==> src/rtl/alu_seq.sv <==
// alu_seq: registered datapath ALU with a valid/ready handshake.
// Supports ADD, SUB, AND, NOT B, SHL, LSR, ASR and, when ALU_SEQ_MUL_EN is
// defined, an iterative shift-add multiplier (op 111). Without
// ALU_SEQ_MUL_EN, op 111 completes in one cycle and is flagged unsupported
// (ALU_out=0, Z=1, N=0, V=1). Only one operation is in flight at a time.
module alu_seq #(
  parameter int WIDTH   = 16,
  // Derived from WIDTH; leave at its default.
  parameter int SHAMT_W = $clog2(WIDTH)
) (
  input  logic             clk,
  input  logic             reset,
  input  logic             in_valid,
  output logic             in_ready,
  input  logic [WIDTH-1:0] val_A,
  input  logic [WIDTH-1:0] val_B,
  input  logic [2:0]       ALU_op,
  output logic             out_valid,
  input  logic             out_ready,
  output logic [WIDTH-1:0] ALU_out,
  output logic             Z,
  output logic             N,
  output logic             V
);

  localparam logic [2:0] OP_ADD = 3'b000;
  localparam logic [2:0] OP_SUB = 3'b001;
  localparam logic [2:0] OP_AND = 3'b010;
  localparam logic [2:0] OP_NOTB = 3'b011;
  localparam logic [2:0] OP_SHL = 3'b100;
  localparam logic [2:0] OP_LSR = 3'b101;
  localparam logic [2:0] OP_ASR = 3'b110;
  localparam logic [2:0] OP_MUL = 3'b111;

`ifdef ALU_SEQ_MUL_EN
  typedef enum logic [1:0] {IDLE, MUL, DONE} state_e;
`else
  typedef enum logic [0:0] {IDLE, DONE} state_e;
`endif

  state_e state;

  logic [SHAMT_W-1:0] shamt;
  logic [WIDTH-1:0]   alu_res;
  logic               alu_v;

  assign shamt = val_B[SHAMT_W-1:0];

  // Single-cycle result and overflow flag for every op, computed from the live inputs at the accept edge
  always_comb begin
    alu_res = '0;
    alu_v   = 1'b0;
    case (ALU_op)
      OP_ADD: begin
        alu_res = val_A + val_B;
        alu_v   = (val_A[WIDTH-1] == val_B[WIDTH-1]) &&
                  (alu_res[WIDTH-1] != val_A[WIDTH-1]);
      end
      OP_SUB: begin
        alu_res = val_A - val_B;
        alu_v   = (val_A[WIDTH-1] != val_B[WIDTH-1]) &&
                  (alu_res[WIDTH-1] != val_A[WIDTH-1]);
      end
      OP_AND:  alu_res = val_A & val_B;
      OP_NOTB: alu_res = ~val_B;
      OP_SHL:  alu_res = val_A << shamt;
      OP_LSR:  alu_res = val_A >> shamt;
      OP_ASR:  alu_res = $signed(val_A) >>> shamt;
      OP_MUL: begin
        alu_res = '0;
        alu_v   = 1'b1;
      end
      default: begin
        alu_res = '0;
        alu_v   = 1'b0;
      end
    endcase
  end

`ifdef ALU_SEQ_MUL_EN
  localparam logic [SHAMT_W-1:0] LAST_STEP = SHAMT_W'(WIDTH - 1);

  logic [WIDTH-1:0]   mcand;
  logic [2*WIDTH-1:0] prod;
  logic [2*WIDTH-1:0] prod_next;
  logic [WIDTH:0]     partial;
  logic [SHAMT_W-1:0] count;

  // One shift-add step: the low product bit is the current multiplier bit; add the multiplicand into the upper half, then shift right
  always_comb begin
    partial   = {1'b0, prod[2*WIDTH-1:WIDTH]} + (prod[0] ? {1'b0, mcand} : '0);
    prod_next = {partial, prod[WIDTH-1:1]};
  end
`endif

  // Control FSM with registered handshake, result and status flags
  always_ff @(posedge clk) begin
    if (reset) begin
      state     <= IDLE;
      in_ready  <= 1'b1;
      out_valid <= 1'b0;
      ALU_out   <= '0;
      Z         <= 1'b0;
      N         <= 1'b0;
      V         <= 1'b0;
`ifdef ALU_SEQ_MUL_EN
      mcand     <= '0;
      prod      <= '0;
      count     <= '0;
`endif
    end else begin
      case (state)
        IDLE: begin
          if (in_valid && in_ready) begin
            in_ready <= 1'b0;
`ifdef ALU_SEQ_MUL_EN
            if (ALU_op == OP_MUL) begin
              mcand <= val_A;
              prod  <= {{WIDTH{1'b0}}, val_B};
              count <= '0;
              state <= MUL;
            end else begin
              ALU_out   <= alu_res;
              Z         <= (alu_res == '0);
              N         <= alu_res[WIDTH-1];
              V         <= alu_v;
              out_valid <= 1'b1;
              state     <= DONE;
            end
`else
            ALU_out   <= alu_res;
            Z         <= (alu_res == '0);
            N         <= alu_res[WIDTH-1];
            V         <= alu_v;
            out_valid <= 1'b1;
            state     <= DONE;
`endif
          end
        end
`ifdef ALU_SEQ_MUL_EN
        MUL: begin
          prod  <= prod_next;
          count <= count + 1'b1;
          if (count == LAST_STEP) begin
            ALU_out   <= prod_next[WIDTH-1:0];
            Z         <= (prod_next[WIDTH-1:0] == '0);
            N         <= prod_next[WIDTH-1];
            V         <= |prod_next[2*WIDTH-1:WIDTH];
            out_valid <= 1'b1;
            state     <= DONE;
          end
        end
`endif
        DONE: begin
          if (out_ready) begin
            out_valid <= 1'b0;
            in_ready  <= 1'b1;
            state     <= IDLE;
          end
        end
        default: begin
          out_valid <= 1'b0;
          in_ready  <= 1'b1;
          state     <= IDLE;
        end
      endcase
    end
  end

endmodule

==> config.mk <==
export PLATFORM = ihp-sg13g2
export DESIGN_NAME = alu_seq
export DESIGN_NICKNAME = d
export VERILOG_FILES = /design/src/rtl/alu_seq.sv
export SDC_FILE = /design/constraint.sdc
export NUM_CORES = 1
export LEC_CHECK = 0
export ABC_AREA = 1
export BUFFER_PORTS_ARGS = -buffer_cell sg13g2_buf_2
export CORE_MARGIN = 18
export CORE_UTILIZATION = 50
export DETAILED_ROUTE_END_ITERATION = 10
export MAX_ROUTING_LAYER = Metal4
export PLACE_DENSITY = 0.76
export SKIP_CTS_REPAIR_TIMING = 1
export SLEW_MARGIN = 40
export SYNTH_ARGS = -nofsm -noshare
export SYNTH_HDL_FRONTEND = slang
export SYNTH_SLANG_ARGS = --single-unit
==> constraint.sdc <==
create_clock -name clk -period 5.3 [get_ports clk]
set_input_delay 1.325 -clock clk [delete_from_list [all_inputs] [get_ports clk]]
set_output_delay 1.325 -clock clk [all_outputs]
set_load 0.1 [all_outputs]
==> ihp-sg13g2_excerpts/config.mk <==
# Excerpt of ihp-sg13g2/config.mk
# A value set with ?= is a default, which the design's own settings replace.
export DONT_USE_CELLS += \
sg13g2_lgcp_1 \
sg13g2_sighold \
sg13g2_slgcp_1 \
sg13g2_dfrbp_2
export CORE_MARGIN ?= 17.5
export PLACE_DENSITY ?= 0.65
export MIN_ROUTING_LAYER    ?= Metal2
export MAX_ROUTING_LAYER    ?= Metal5
==> ihp-sg13g2_excerpts/tech.lef <==
# Excerpt of ihp-sg13g2/lef/sg13g2_tech.lef
LAYER Metal2
  TYPE ROUTING ;
  DIRECTION VERTICAL ;
  PITCH 0.48 ;
  WIDTH 0.20 ;
END Metal2
LAYER Metal3
  TYPE ROUTING ;
  DIRECTION HORIZONTAL ;
  PITCH 0.42 ;
  WIDTH 0.20 ;
END Metal3
LAYER Metal4
  TYPE ROUTING ;
  DIRECTION VERTICAL ;
  PITCH 0.48 ;
  WIDTH 0.20 ;
END Metal4
LAYER Metal5
  TYPE ROUTING ;
  DIRECTION HORIZONTAL ;
  PITCH 0.42 ;
  WIDTH 0.20 ;
END Metal5
# Excerpt of ihp-sg13g2/lef/sg13g2_stdcell.lef
SITE CoreSite
  CLASS CORE ;
  SIZE 0.48 BY 3.78 ;
END CoreSite
==> ihp-sg13g2_excerpts/setRC.tcl <==
# Excerpt of ihp-sg13g2/setRC.tcl
# Resistance in kohm and capacitance in pF, per um of wire. Final timing uses extracted values instead.
set_layer_rc -layer Metal2 -resistance 2.53519E-03 -capacitance 1.69121E-04
set_layer_rc -layer Metal3 -resistance 1.54329E-03 -capacitance 1.82832E-04
set_layer_rc -layer Metal4 -resistance 6.31424E-04 -capacitance 1.66454E-04
set_layer_rc -layer Metal5 -resistance 6.84051E-04 -capacitance 8.57431E-05
set_wire_rc -signal -resistance 2.07259E-03 -capacitance 1.73072E-04
set_wire_rc -clock -resistance 2.48603E-03 -capacitance 1.44812E-04
==> ihp-sg13g2_excerpts/cells.lib <==
/* Parts of the Liberty data used for synthesis and timing (excerpt, values as in the source).
   Cells: for some kinds of gate, the type with the most instances after synthesis (run 1). Some
   cells of the worst setup path after synthesis (run 1) are included. Some of that path's arcs have
   their delay table, in full. Of an arc's conditions, only those that set its delay on the path are
   kept. The other tables are samples, cut to their first index points. Everything else is left out.
   */
/* ihp-sg13g2/lib/sg13g2_stdcell_typ_1p20V_25C.lib */
library (sg13g2_stdcell_typ_1p20V_25C) {
  delay_model : table_lookup;
  capacitive_load_unit (1,pf);
  leakage_power_unit : "1pW";
  time_unit : "1ns";
  voltage_unit : "1V";
  nom_temperature : 25;
  nom_voltage : 1.2;
  operating_conditions (sg13g2_stdcell_typ_1p20V_25C) {
    process : 1;
    temperature : 25;
    voltage : 1.2;
  }
  power_lut_template (POWER_7x7ds1) {
    variable_1 : input_transition_time;
    variable_2 : total_output_net_capacitance;
  }
  lu_table_template (TIMING_DELAY_7x7ds1) {
    variable_1 : input_net_transition;
    variable_2 : total_output_net_capacitance;
  }
  cell (sg13g2_inv_1) {
    area : 5.4432;
    cell_leakage_power : 63.0032;
    pin (Y) {
      direction : "output";
      function : "!(A)";
      max_capacitance : 0.3;
    }
    pin (A) {
      direction : "input";
      capacitance : 0.00286745;
    }
  }
  cell (sg13g2_inv_2) {
    area : 7.2576;
    pin (Y) {
      direction : "output";
      function : "!(A)";
      max_capacitance : 0.6;
      timing () {
        related_pin : "A";
        timing_sense : negative_unate;
        timing_type : combinational;
        cell_fall (TIMING_DELAY_7x7ds1) {
          index_1 ("0.0186, 0.0966, 0.174, 0.3294, 0.6408, 1.263, 2.5074");
          index_2 ("0.001, 0.0468, 0.078, 0.1296, 0.216, 0.36, 0.6");
          values ( \
            "0.0173028, 0.0716669, 0.106156, 0.163123, 0.258475, 0.417396, 0.68226", \
            "0.0342181, 0.117249, 0.15504, 0.213225, 0.308645, 0.46743, 0.732307", \
            "0.0429622, 0.15119, 0.195612, 0.259395, 0.357625, 0.516723, 0.781222", \
            "0.0539328, 0.201876, 0.259013, 0.336465, 0.4471, 0.613105, 0.878538", \
            "0.0687964, 0.27678, 0.354385, 0.456963, 0.594909, 0.787725, 1.07158", \
            "0.0883517, 0.380479, 0.491683, 0.632519, 0.819937, 1.06572, 1.40555", \
            "0.113438, 0.515765, 0.676644, 0.88139, 1.14059, 1.48104, 1.92428" \
          );
        }
      }
    }
    pin (A) {
      direction : "input";
      capacitance : 0.00567488;
    }
  }
  cell (sg13g2_nand2_1) {
    area : 7.2576;
    cell_leakage_power : 81.2456;
    pin (Y) {
      direction : "output";
      function : "!(A*B)";
      max_capacitance : 0.3;
      internal_power () {
        related_pin : "B";
        rise_power (POWER_7x7ds1) {
          index_1 ("0.0186, 0.0966, 0.174");
          index_2 ("0.001, 0.0234, 0.039");
          values ( \
            "0.00191815, 0.00206323, 0.00203896", \
            "0.00176814, 0.00192937, 0.00193448", \
            "0.00188254, 0.00186873, 0.00190522" \
          );
        }
      }
    }
    pin (A) {
      direction : "input";
      capacitance : 0.00288593;
    }
    pin (B) {
      direction : "input";
      capacitance : 0.00297812;
    }
  }
  cell (sg13g2_nand2_2) {
    area : 10.8864;
    pin (Y) {
      direction : "output";
      function : "!(A*B)";
      max_capacitance : 0.6;
      timing () {
        related_pin : "A";
        timing_sense : negative_unate;
        timing_type : combinational;
        cell_fall (TIMING_DELAY_7x7ds1) {
          index_1 ("0.0186, 0.0966, 0.174, 0.3294, 0.6408, 1.263, 2.5074");
          index_2 ("0.001, 0.0468, 0.078, 0.1296, 0.216, 0.36, 0.6");
          values ( \
            "0.027759, 0.128487, 0.194985, 0.3049, 0.488909, 0.795165, 1.30555", \
            "0.0486642, 0.169885, 0.237191, 0.347275, 0.531201, 0.837848, 1.34838", \
            "0.0604594, 0.205843, 0.277278, 0.388975, 0.572965, 0.879277, 1.39052", \
            "0.0763355, 0.262417, 0.345925, 0.467489, 0.655471, 0.962134, 1.4726", \
            "0.099341, 0.346731, 0.452737, 0.598365, 0.809961, 1.12933, 1.64114", \
            "0.131764, 0.467953, 0.607116, 0.796369, 1.05556, 1.42464, 1.97195", \
            "0.178595, 0.631576, 0.82412, 1.07624, 1.41814, 1.88283, 2.53313" \
          );
        }
      }
    }
    pin (A) {
      direction : "input";
      capacitance : 0.00559162;
    }
    pin (B) {
      direction : "input";
      capacitance : 0.00571313;
    }
  }
  cell (sg13g2_nor2_1) {
    area : 7.2576;
    cell_leakage_power : 82.9235;
    pin (Y) {
      direction : "output";
      function : "!(A+B)";
      max_capacitance : 0.3;
    }
    pin (A) {
      direction : "input";
      capacitance : 0.00304068;
    }
    pin (B) {
      direction : "input";
      capacitance : 0.00291906;
    }
  }
  cell (sg13g2_o21ai_1) {
    area : 9.072;
    cell_leakage_power : 126.64;
    pin (Y) {
      direction : "output";
      function : "!((A1+A2)*B1)";
      max_capacitance : 0.3;
      timing () {
        related_pin : "B1";
        timing_sense : negative_unate;
        timing_type : combinational;
        when : "(!A1 * A2)";
        cell_rise (TIMING_DELAY_7x7ds1) {
          index_1 ("0.0186, 0.0966, 0.174, 0.3294, 0.6408, 1.263, 2.5074");
          index_2 ("0.001, 0.0234, 0.039, 0.0648, 0.108, 0.18, 0.3");
          values ( \
            "0.0262113, 0.103863, 0.156151, 0.242507, 0.386914, 0.627693, 1.0289", \
            "0.049992, 0.147256, 0.200681, 0.287231, 0.43188, 0.672791, 1.0747", \
            "0.0625123, 0.18345, 0.241251, 0.329751, 0.474512, 0.715363, 1.11694", \
            "0.0802571, 0.241576, 0.311932, 0.411152, 0.56194, 0.803997, 1.20556", \
            "0.103777, 0.328262, 0.421662, 0.547293, 0.722422, 0.979961, 1.38616", \
            "0.13537, 0.446501, 0.576663, 0.744918, 0.972709, 1.28196, 1.72688", \
            "0.176977, 0.604649, 0.788552, 1.02673, 1.33513, 1.7471, 2.29607" \
          );
        }
      }
      internal_power () {
        related_pin : "B1";
        rise_power (POWER_7x7ds1) {
          index_1 ("0.0186, 0.0966");
          index_2 ("0.001, 0.0234");
          values ( \
            "0.00172614, 0.00224959", \
            "0.00156982, 0.00200902" \
          );
        }
      }
    }
    pin (A1) {
      direction : "input";
      capacitance : 0.00337155;
    }
    pin (A2) {
      direction : "input";
      capacitance : 0.0033406;
    }
    pin (B1) {
      direction : "input";
      capacitance : 0.00320963;
    }
  }
}
The excerpt's cells in the synthesized netlist (run 1) --
Instances and area:
- nand2_1 | count 128, area of all instances 929.0 sq um
- inv_1 | count 96, area of all instances 522.5 sq um
- nor2_1 | count 88, area of all instances 638.7 sq um
- o21ai_1 | count 72, area of all instances 653.2 sq um
- nand2_2 | count 31, area of all instances 337.5 sq um
- inv_2 | count 1, area of all instances 7.3 sq um
- other types (24) | count 262, area of all instances 3388.8 sq um
- total | count 678, area of all instances 6476.9 sq um

Cell delays on the worst setup path before layout (run 1) --
OpenSTA, ideal clock, no wires.
Launch: kind in2reg, arrival at the input port 1.3250 ns
Arcs:
- buf_8 | pins A -> X, edges fall -> fall, input slew 0.0000 ns, fanout 6, output load 0.0272 pF, arc delay 0.0634 ns
- xnor2_1 | pins A -> Y, edges fall -> rise, input slew 0.0251 ns, fanout 5, output load 0.0184 pF, arc delay 0.1594 ns
- nand2_2 | pins A -> Y, edges rise -> fall, input slew 0.1794 ns, fanout 1, output load 0.0031 pF, arc delay 0.0678 ns
- o21ai_1 | pins B1 -> Y, edges fall -> rise, input slew 0.0489 ns, fanout 2, output load 0.0080 pF, arc delay 0.0619 ns
- nand2_2 | pins A -> Y, edges rise -> fall, input slew 0.1151 ns, fanout 3, output load 0.0108 pF, arc delay 0.0787 ns
- nand2_2 | pins A -> Y, edges fall -> rise, input slew 0.0601 ns, fanout 1, output load 0.0057 pF, arc delay 0.0384 ns
- nand2_2 | pins A -> Y, edges rise -> fall, input slew 0.0331 ns, fanout 2, output load 0.0083 pF, arc delay 0.0484 ns
- nand2_2 | pins A -> Y, edges fall -> rise, input slew 0.0396 ns, fanout 2, output load 0.0109 pF, arc delay 0.0412 ns
- inv_2 | pins A -> Y, edges rise -> fall, input slew 0.0417 ns, fanout 2, output load 0.0085 pF, arc delay 0.0327 ns
- nand2_2 | pins A -> Y, edges fall -> rise, input slew 0.0232 ns, fanout 1, output load 0.0029 pF, arc delay 0.0244 ns
- nand3_1 | pins A -> Y, edges rise -> fall, input slew 0.0238 ns, fanout 3, output load 0.0084 pF, arc delay 0.0910 ns
- nand3_1 | pins A -> Y, edges fall -> rise, input slew 0.0932 ns, fanout 2, output load 0.0058 pF, arc delay 0.0660 ns
- nand3_1 | pins A -> Y, edges rise -> fall, input slew 0.0518 ns, fanout 3, output load 0.0086 pF, arc delay 0.1024 ns
- nand3b_1 | pins B -> Y, edges fall -> rise, input slew 0.0981 ns, fanout 2, output load 0.0087 pF, arc delay 0.0847 ns
- nand2_2 | pins A -> Y, edges rise -> fall, input slew 0.0667 ns, fanout 2, output load 0.0063 pF, arc delay 0.0538 ns
- o21ai_1 | pins A2 -> Y, edges fall -> rise, input slew 0.0400 ns, fanout 2, output load 0.0108 pF, arc delay 0.1363 ns
- nand2_2 | pins A -> Y, edges rise -> fall, input slew 0.1430 ns, fanout 1, output load 0.0055 pF, arc delay 0.0691 ns
- nand2_2 | pins A -> Y, edges fall -> rise, input slew 0.0502 ns, fanout 2, output load 0.0058 pF, arc delay 0.0360 ns
- nand3_1 | pins A -> Y, edges rise -> fall, input slew 0.0282 ns, fanout 2, output load 0.0058 pF, arc delay 0.0769 ns
- nand3_1 | pins A -> Y, edges fall -> rise, input slew 0.0747 ns, fanout 1, output load 0.0057 pF, arc delay 0.0589 ns
- nand2_2 | pins A -> Y, edges rise -> fall, input slew 0.0503 ns, fanout 3, output load 0.0110 pF, arc delay 0.0601 ns
- xnor2_1 | pins B -> Y, edges fall -> fall, input slew 0.0499 ns, fanout 1, output load 0.0059 pF, arc delay 0.1048 ns
- a21oi_2 | pins A1 -> Y, edges fall -> rise, input slew 0.0663 ns, fanout 2, output load 0.0062 pF, arc delay 0.0738 ns
- nand3_1 | pins B -> Y, edges rise -> fall, input slew 0.0575 ns, fanout 1, output load 0.0022 pF, arc delay 0.0740 ns
- nor2b_1 | pins B_N -> Y, edges fall -> fall, input slew 0.0528 ns, fanout 1, output load 0.0014 pF, arc delay 0.0746 ns
End of the path: data arrival time 3.1034 ns, required time 5.1792 ns, slack 2.0758 ns

==> results of run 1 <==
## registers in the layout (all words and copies together) (netlist names)
signal     cells
V              1
ALU_out       16
state          1
out_valid      1
Z              1
in_ready       1
## layer usage
layer | vias to the layer above | share of wire
Metal1 | 2396 | -
Metal2 | 2139 | 0.45
Metal3 | 322 | 0.45
Metal4 | 0 | 0.099
Metal5 | - | 0
## worst max-delay path, stage by stage
cell,delay (ns)
buf_2,0.09
buf_1,0.21
inv_1,0.16
buf_1,0.20
a21oi_1,0.19
nand2_1,0.08
nand2b_1,0.09
inv_1,0.05
a221oi_1,0.19
a22oi_1,0.10
nor3_1,0.15
o21ai_1,0.07
nand2b_1,0.11
nor4_1,0.16
nand2_1,0.08
nor2_1,0.09
nand4_1,0.12
nor2_1,0.08
nand3_1,0.08
nor2_1,0.07
nand3_1,0.08
a21oi_1,0.08
## cells by family (layout without fill, tap and decap cells)
family                 Yosys count  in the layout  synth area share
flip-flops                      21             21             0.159
AND/OR/NAND/NOR                351            351             0.445
buffers and inverters          126            198             0.120
AO/OA/AOI/OAI                  169            169             0.251
XOR/XNOR                         8              8            0.0179
multiplexers                     2              2           0.00560
other                            1             21           0.00112
## layout make-up
| cell class | instances | area (µm²) | share of cell area |
|---|---|---|---|
| multi-input combinational | 530 | 4660 | 0.643 |
| sequential | 21 | 1030 | 0.142 |
| timing repair buffer | 92 | 775 | 0.107 |
| inverter | 98 | 541 | 0.0746 |
| tie | 21 | 152 | 0.0210 |
| clock buffer | 5 | 72.6 | 0.0100 |
| clock inverter | 3 | 16.3 | 0.00225 |
## synthesized netlist by cell type, drive strengths merged
cell type / n
a22oi: 13
xnor2: 7
nor2: 88
tiehi: 1
and2: 5
buf: 28
nand4: 7
mux2: 2
nor3: 14
nand3: 54
or4: 1
nor2b: 7
o21ai: 72
a221oi: 7
nor4: 2
inv: 98
nand2: 159
nand2b: 10
a21o: 6
nand3b: 4
xor2: 1
a21oi: 71
dfrbpq: 21
## stage by stage
step	setup WS, ns	hold slack (ns)
after floorplan	2.08	0.277
after global placement	1.54	0.284
after detailed placement	1.44	0.284
after CTS	1.63	0.296
after global routing	1.34	0.327
final	1.51	0.293
## how the worst max path moves through the flow
| stage | start | slack [ns] | endpoint | depth (start not counted) |
|---|---|---|---|---|
| floorplan | val_B[1] | 2.08 | ALU_out[15] | 25 |
| global placement | val_B[0] | 1.54 | Z | 21 |
| detailed placement | val_B[0] | 1.44 | Z | 21 |
| CTS | val_B[0] | 1.63 | Z | 21 |
| global route | val_B[0] | 1.34 | Z | 21 |
| finish | val_B[0] | 1.51 | Z | 22 |
## power groups by stage
| stage | logic, W | registers, W | clock network, W |
|---|---|---|---|
| 6_report | 0.000255 | 0.000238 | 0.0000727 |
| 2_1_floorplan | 0.000135 | 0.000288 | 0 |
| 4_1_cts | 0.000250 | 0.000238 | 0.0000756 |
| 3_5_place_dp | 0.000249 | 0.000241 | 0 |
| 3_3_place_gp | 0.000245 | 0.000240 | 0 |
| 5_1_grt | 0.000276 | 0.000239 | 0.0000826 |
==> impl_metrics.tcl, run 1 <==
set metrics [dict create \
    status "complete, no violations" \
    synth-seq-cells 21 \
    grt-ovfl-total 0 \
    first_pass_iters 5 \
    drive_gt1_frac 0.129 \
    gp_congestion 0.798 \
    pwr-share-clk 0.129 \
    cp.arrival_ns 3.85 \
    io_pins 60 \
    routedWlPerCell_um 23.0 \
    rsz0062_at_grt "no" \
    cts_buffer_depth 2 \
    hold_path_end "out_valid" \
    start_util 0.522 \
    power_w 0.000565 \
    taps 0 \
    slew-limit-headroom 0.752 \
    cts_tree "built" \
    ant_nets 0 \
    grt_util_metal2 0.256 \
    crit_fanout 8 \
    coreArea_um2 12400 \
    via_per_inst 6.31 \
    cts_buffers 5 \
    fin_area_um2 7250 \
    place_area_um2 7160 \
    final_hold_viol_count 0 \
    holdCritStartpoint "out_valid" \
    clk_pin_slew_worst_paths_ns 0.04 \
    die_h_um 150 \
    antenna_found_initial 0 \
    rows 29 \
    power_frac_seq 0.421 \
    final_net_count 808 \
    fillCellCount 799 \
    r2r_end "Z" \
    n_antenna_cell 0 \
    setup_tns_ns 0 \
    setup_viol 0 \
    drc 0 \
    use_metal3 0.175 \
    synth_area_leaders "dfrbpq_1 16%, nand2_1 14%, o21ai_1 10%" \
    drv_slew 0 \
    p_sw_w 0.000225 \
    cts_root_buffer "buf_4" \
    gr-usage-metal4 0.00807 \
    drtIter0Drc 443 \
    port_buffers 59 \
    intPower_w 0.000340 \
    synthCells 678 \
    worstPathRequired_ns 5.37 \
    final_util 0.584 \
    cp-end-kind "flop" \
    stdcell_count 770 \
    path_class "primary input to flop" \
    timing.rr.start "in_ready" \
    start_kind "primary input" \
    grt_max_degree 9 \
    synth.yosys.seq_area_share 0.159 \
    maxCapViolCount 0 \
    die-area_um2 22400 \
    power.leakage_nw 338 \
    fmax_mhz 264 \
    powerDensity_nw_per_um2 78.0 \
    tightestPinTransition_ns 0.621 \
    wl_metal2_um 7940 \
    fin_crit_ns 3.79 \
    grt_pass1_vias 4606 \
    rr_worst_depth 15 \
    grt.busiest_layer "Metal2" \
    dp.cells 762 \
    hold_class "flop to flop" \
    syn-cell-area_um2 6480 \
    synth.largest_area_cell "dfrbpq_1" \
    layout_common_cells "128 x nand2_1, 99 x inv_1, 88 x nor2_1" \
    whs_path_depth 2 \
    finClkSkew_ns 0.00180 \
    area_growth_pct 11.9 \
    track_usage 0.149 \
    postSynthAreaPerCell_um2 9.55 \
    synth_top_area_frac 0.159 \
    metal3_length_um 8030 \
    drv_fanout 0 \
    combPwrFrac 0.451 \
    drt-total-wl_um 17700 \
    synth_cell_types 30 \
    vias 4857 \
    grt_first_pass_wirelength_um 27800 \
    htree_num_levels 2 \
    dr_wl_metal4_um 1750 \
    cts_num_sinks 21 \
    final_common_cell "nand2_1" \
    timing.final.crit_share 0.714 \
    dp_hpwl_um 15100 \
    reg2reg_slack_ns 3.33 \
    synth-warning-count 1 \
    clk_latency_ns 0.19 \
    vdd_drop_max_mv 1.18 \
    netSwitchingFraction 0.398 \
    dieWidth_um 150 \
]
(Power assumes the default switching activity.)
==> run 2, diff against run 1 <==
--- a/config.mk
+++ b/config.mk
@@ -11,7 +11,7 @@
 export CORE_UTILIZATION = 50
 export DETAILED_ROUTE_END_ITERATION = 10
 export MAX_ROUTING_LAYER = Metal4
-export PLACE_DENSITY = 0.76
+export PLACE_DENSITY = 0.79
 export SKIP_CTS_REPAIR_TIMING = 1
 export SLEW_MARGIN = 40
 export SYNTH_ARGS = -nofsm -noshare
==> constraint.sdc (replaced) <==
create_clock -name clk -period 3.26 [get_ports clk]
set_input_delay 0.815 -clock clk [delete_from_list [all_inputs] [get_ports clk]]
set_output_delay 0.815 -clock clk [all_outputs]
set_load 0.1 [all_outputs]
==> run 2 against run 1 <==
Final cell count rose by 0.91%. Worst hold slack improved by 0.0095 ns. Die area did not move. Routed wire length fell by 1.0%. Sequential share of layout area fell by 0.11 points. Critical path depth fell by 1. Critical endpoint unchanged. Largest cell class unchanged. Largest power group unchanged. Highest routed layer unchanged.
==> impl_metrics.tcl, run 2 (synthesis results as in run 1) <==
set metrics [dict create \
    status "complete, no violations" \
    rsz0062_at_grt "no" \
    place_ws_ns 0.0826 \
    finClkSkew_ns 0.00386 \
    fmax_mhz 338 \
    rr_worst_depth 15 \
    r2r_end "Z" \
    ant_nets 0 \
    reg2reg_slack_ns 1.31 \
    final_net_count 815 \
    n_antenna_cell 0 \
    io_pins 60 \
    whs_path_depth 2 \
    cts_tree "built" \
    start_kind "primary input" \
    vias 4885 \
    cts_buffers 5 \
    htree_num_levels 2 \
    gp_congestion 0.763 \
    final_hold_viol_count 0 \
    largest_register_ffs 16 \
    drv_fanout 0 \
    setup_viol 0 \
    area_growth_pct 12.8 \
    dieWidth_um 150 \
    maxCapViolCount 0 \
    combPwrFrac 0.449 \
    track_usage 0.150 \
    grt_pass1_vias 4681 \
    final_common_cell "nand2_1" \
    fillCellCount 783 \
    grt_first_pass_wirelength_um 28200 \
    worstPathRequired_ns 3.34 \
    antenna_found_initial 0 \
    cts_num_sinks 21 \
    drc 0 \
    holdCritStartpoint "out_valid" \
    timing.rr.start "in_ready" \
    path_class "primary input to flop" \
    drtIter0Drc 399 \
    crit_fanout 8 \
    largest-register "ALU_out" \
    port_buffers 59 \
    power_w 0.000926 \
    intPower_w 0.000555 \
    path_common_cell "nor2_1" \
    cts_root_buffer "buf_4" \
    clk_latency_ns 0.20 \
    rows 29 \
    cp.arrival_ns 3.03 \
    setup_tns_ns 0 \
    powerDensity_nw_per_um2 127 \
    taps 0 \
    slowest_stage "nor4_1" \
    grt_max_degree 9 \
    fin_crit_ns 2.95 \
    pwr-share-clk 0.134 \
    first_pass_iters 5 \
    coreArea_um2 12400 \
    vdd_drop_max_mv 2.15 \
    p_sw_w 0.000371 \
    worstPathCellList "buf_2 > buf_2 > buf_2 > buf_1 > o21ai_1 > nor2_1 > a21oi_1 > a22oi_1 > nor2_1 > nor2_1 > nor2b_1 > nand4_1 > nor4_1 > nand2_1 > nor2_1 > nand4_1 > nor2_1 > nand3_1 > nor2_1 > nand3_1 > a21oi_1" \
    tightestPinTransition_ns 0.432 \
    via_per_inst 6.29 \
    die_h_um 150 \
    slew-limit-headroom 0.828 \
    die-area_um2 22400 \
    layout_common_cells "128 x nand2_1, 99 x inv_1, 88 x nor2_1" \
    slowest_delay_ns 0.19 \
    start_util 0.522 \
    netSwitchingFraction 0.401 \
    clk_pin_slew_worst_paths_ns 0.05 \
    power_frac_seq 0.417 \
    hold_class "flop to flop" \
    layout_setup_ws_ns 0.305 \
    cts_buffer_depth 2 \
    drive_gt1_frac 0.133 \
    cp-end-kind "flop" \
    drt-total-wl_um 17500 \
    hold_path_end "out_valid" \
    routedWlPerCell_um 22.6 \
    drv_slew 0 \
    timing.final.crit_share 0.906 \
    grt-ovfl-total 0 \
    dp_hpwl_um 15200 \
    power.leakage_nw 336 \
]
==> run 2: cell count changes in the layout (fill, tap and decap cells not counted), sizes merged <==
cell | previous run | this run
buf | 97 | 104
==> run 2: critical path: cells and delay by family <==
kind | cells | cell delay (ns)
simple gates | 13 | 1.33
buf+inv | 4 | 0.48
compound gates | 4 | 0.40
==> run 2: metrics by stage <==
stage	cell area [µm²]	hold slack, ns	utilization	instances
5_1_grt	7310	0.315	0.589	777
3_5_place_dp	7210	0.289	0.581	769
6_report	7310	0.303	0.589	777
3_3_place_gp	7210	0.283	0.581	769
4_1_cts	7300	0.301	0.588	777
2_1_floorplan	6620	0.277	-	698
==> run 2: worst max path at each step <==
stage,startpoint,end,slack [ns],cells after the start
global placement,val_B[0],Z,0.12,21
detailed placement,val_B[0],Z,0.08,21
finish,val_B[0],Z,0.31,21
global route,val_B[0],Z,0.003,23
floorplan,val_B[1],ALU_out[15],0.55,25
CTS,val_B[0],Z,0.28,21
==> run 2: layout make-up <==
cell class	instances	area, µm²	share of cell area
multi-input combinational	530	4660	0.638
clock buffer	5	72.6	0.00993
inverter	98	541	0.0740
tie	21	152	0.0209
clock inverter	3	16.3	0.00223
sequential	21	1030	0.141
timing repair buffer	99	833	0.114
==> run 2: power by group through the flow <==
stage	logic, W	clock network (W)	registers, W
final	0.000415	0.000124	0.000386
after global routing	0.000453	0.000138	0.000388
after CTS	0.000408	0.000124	0.000387
after detailed placement	0.000407	0	0.000391
after global placement	0.000400	0	0.000390
after floorplan	0.000220	0	0.000469
==> run 2: metal layers <==
metal / global-route usage / up-vias / wire length (µm)
Metal5: - / - / 0
Metal4: 0.00889 / 0 / 1500
Metal3: 0.173 / 264 / 8010
Metal2: 0.262 / 2208 / 8040
Metal1: - / 2413 / -
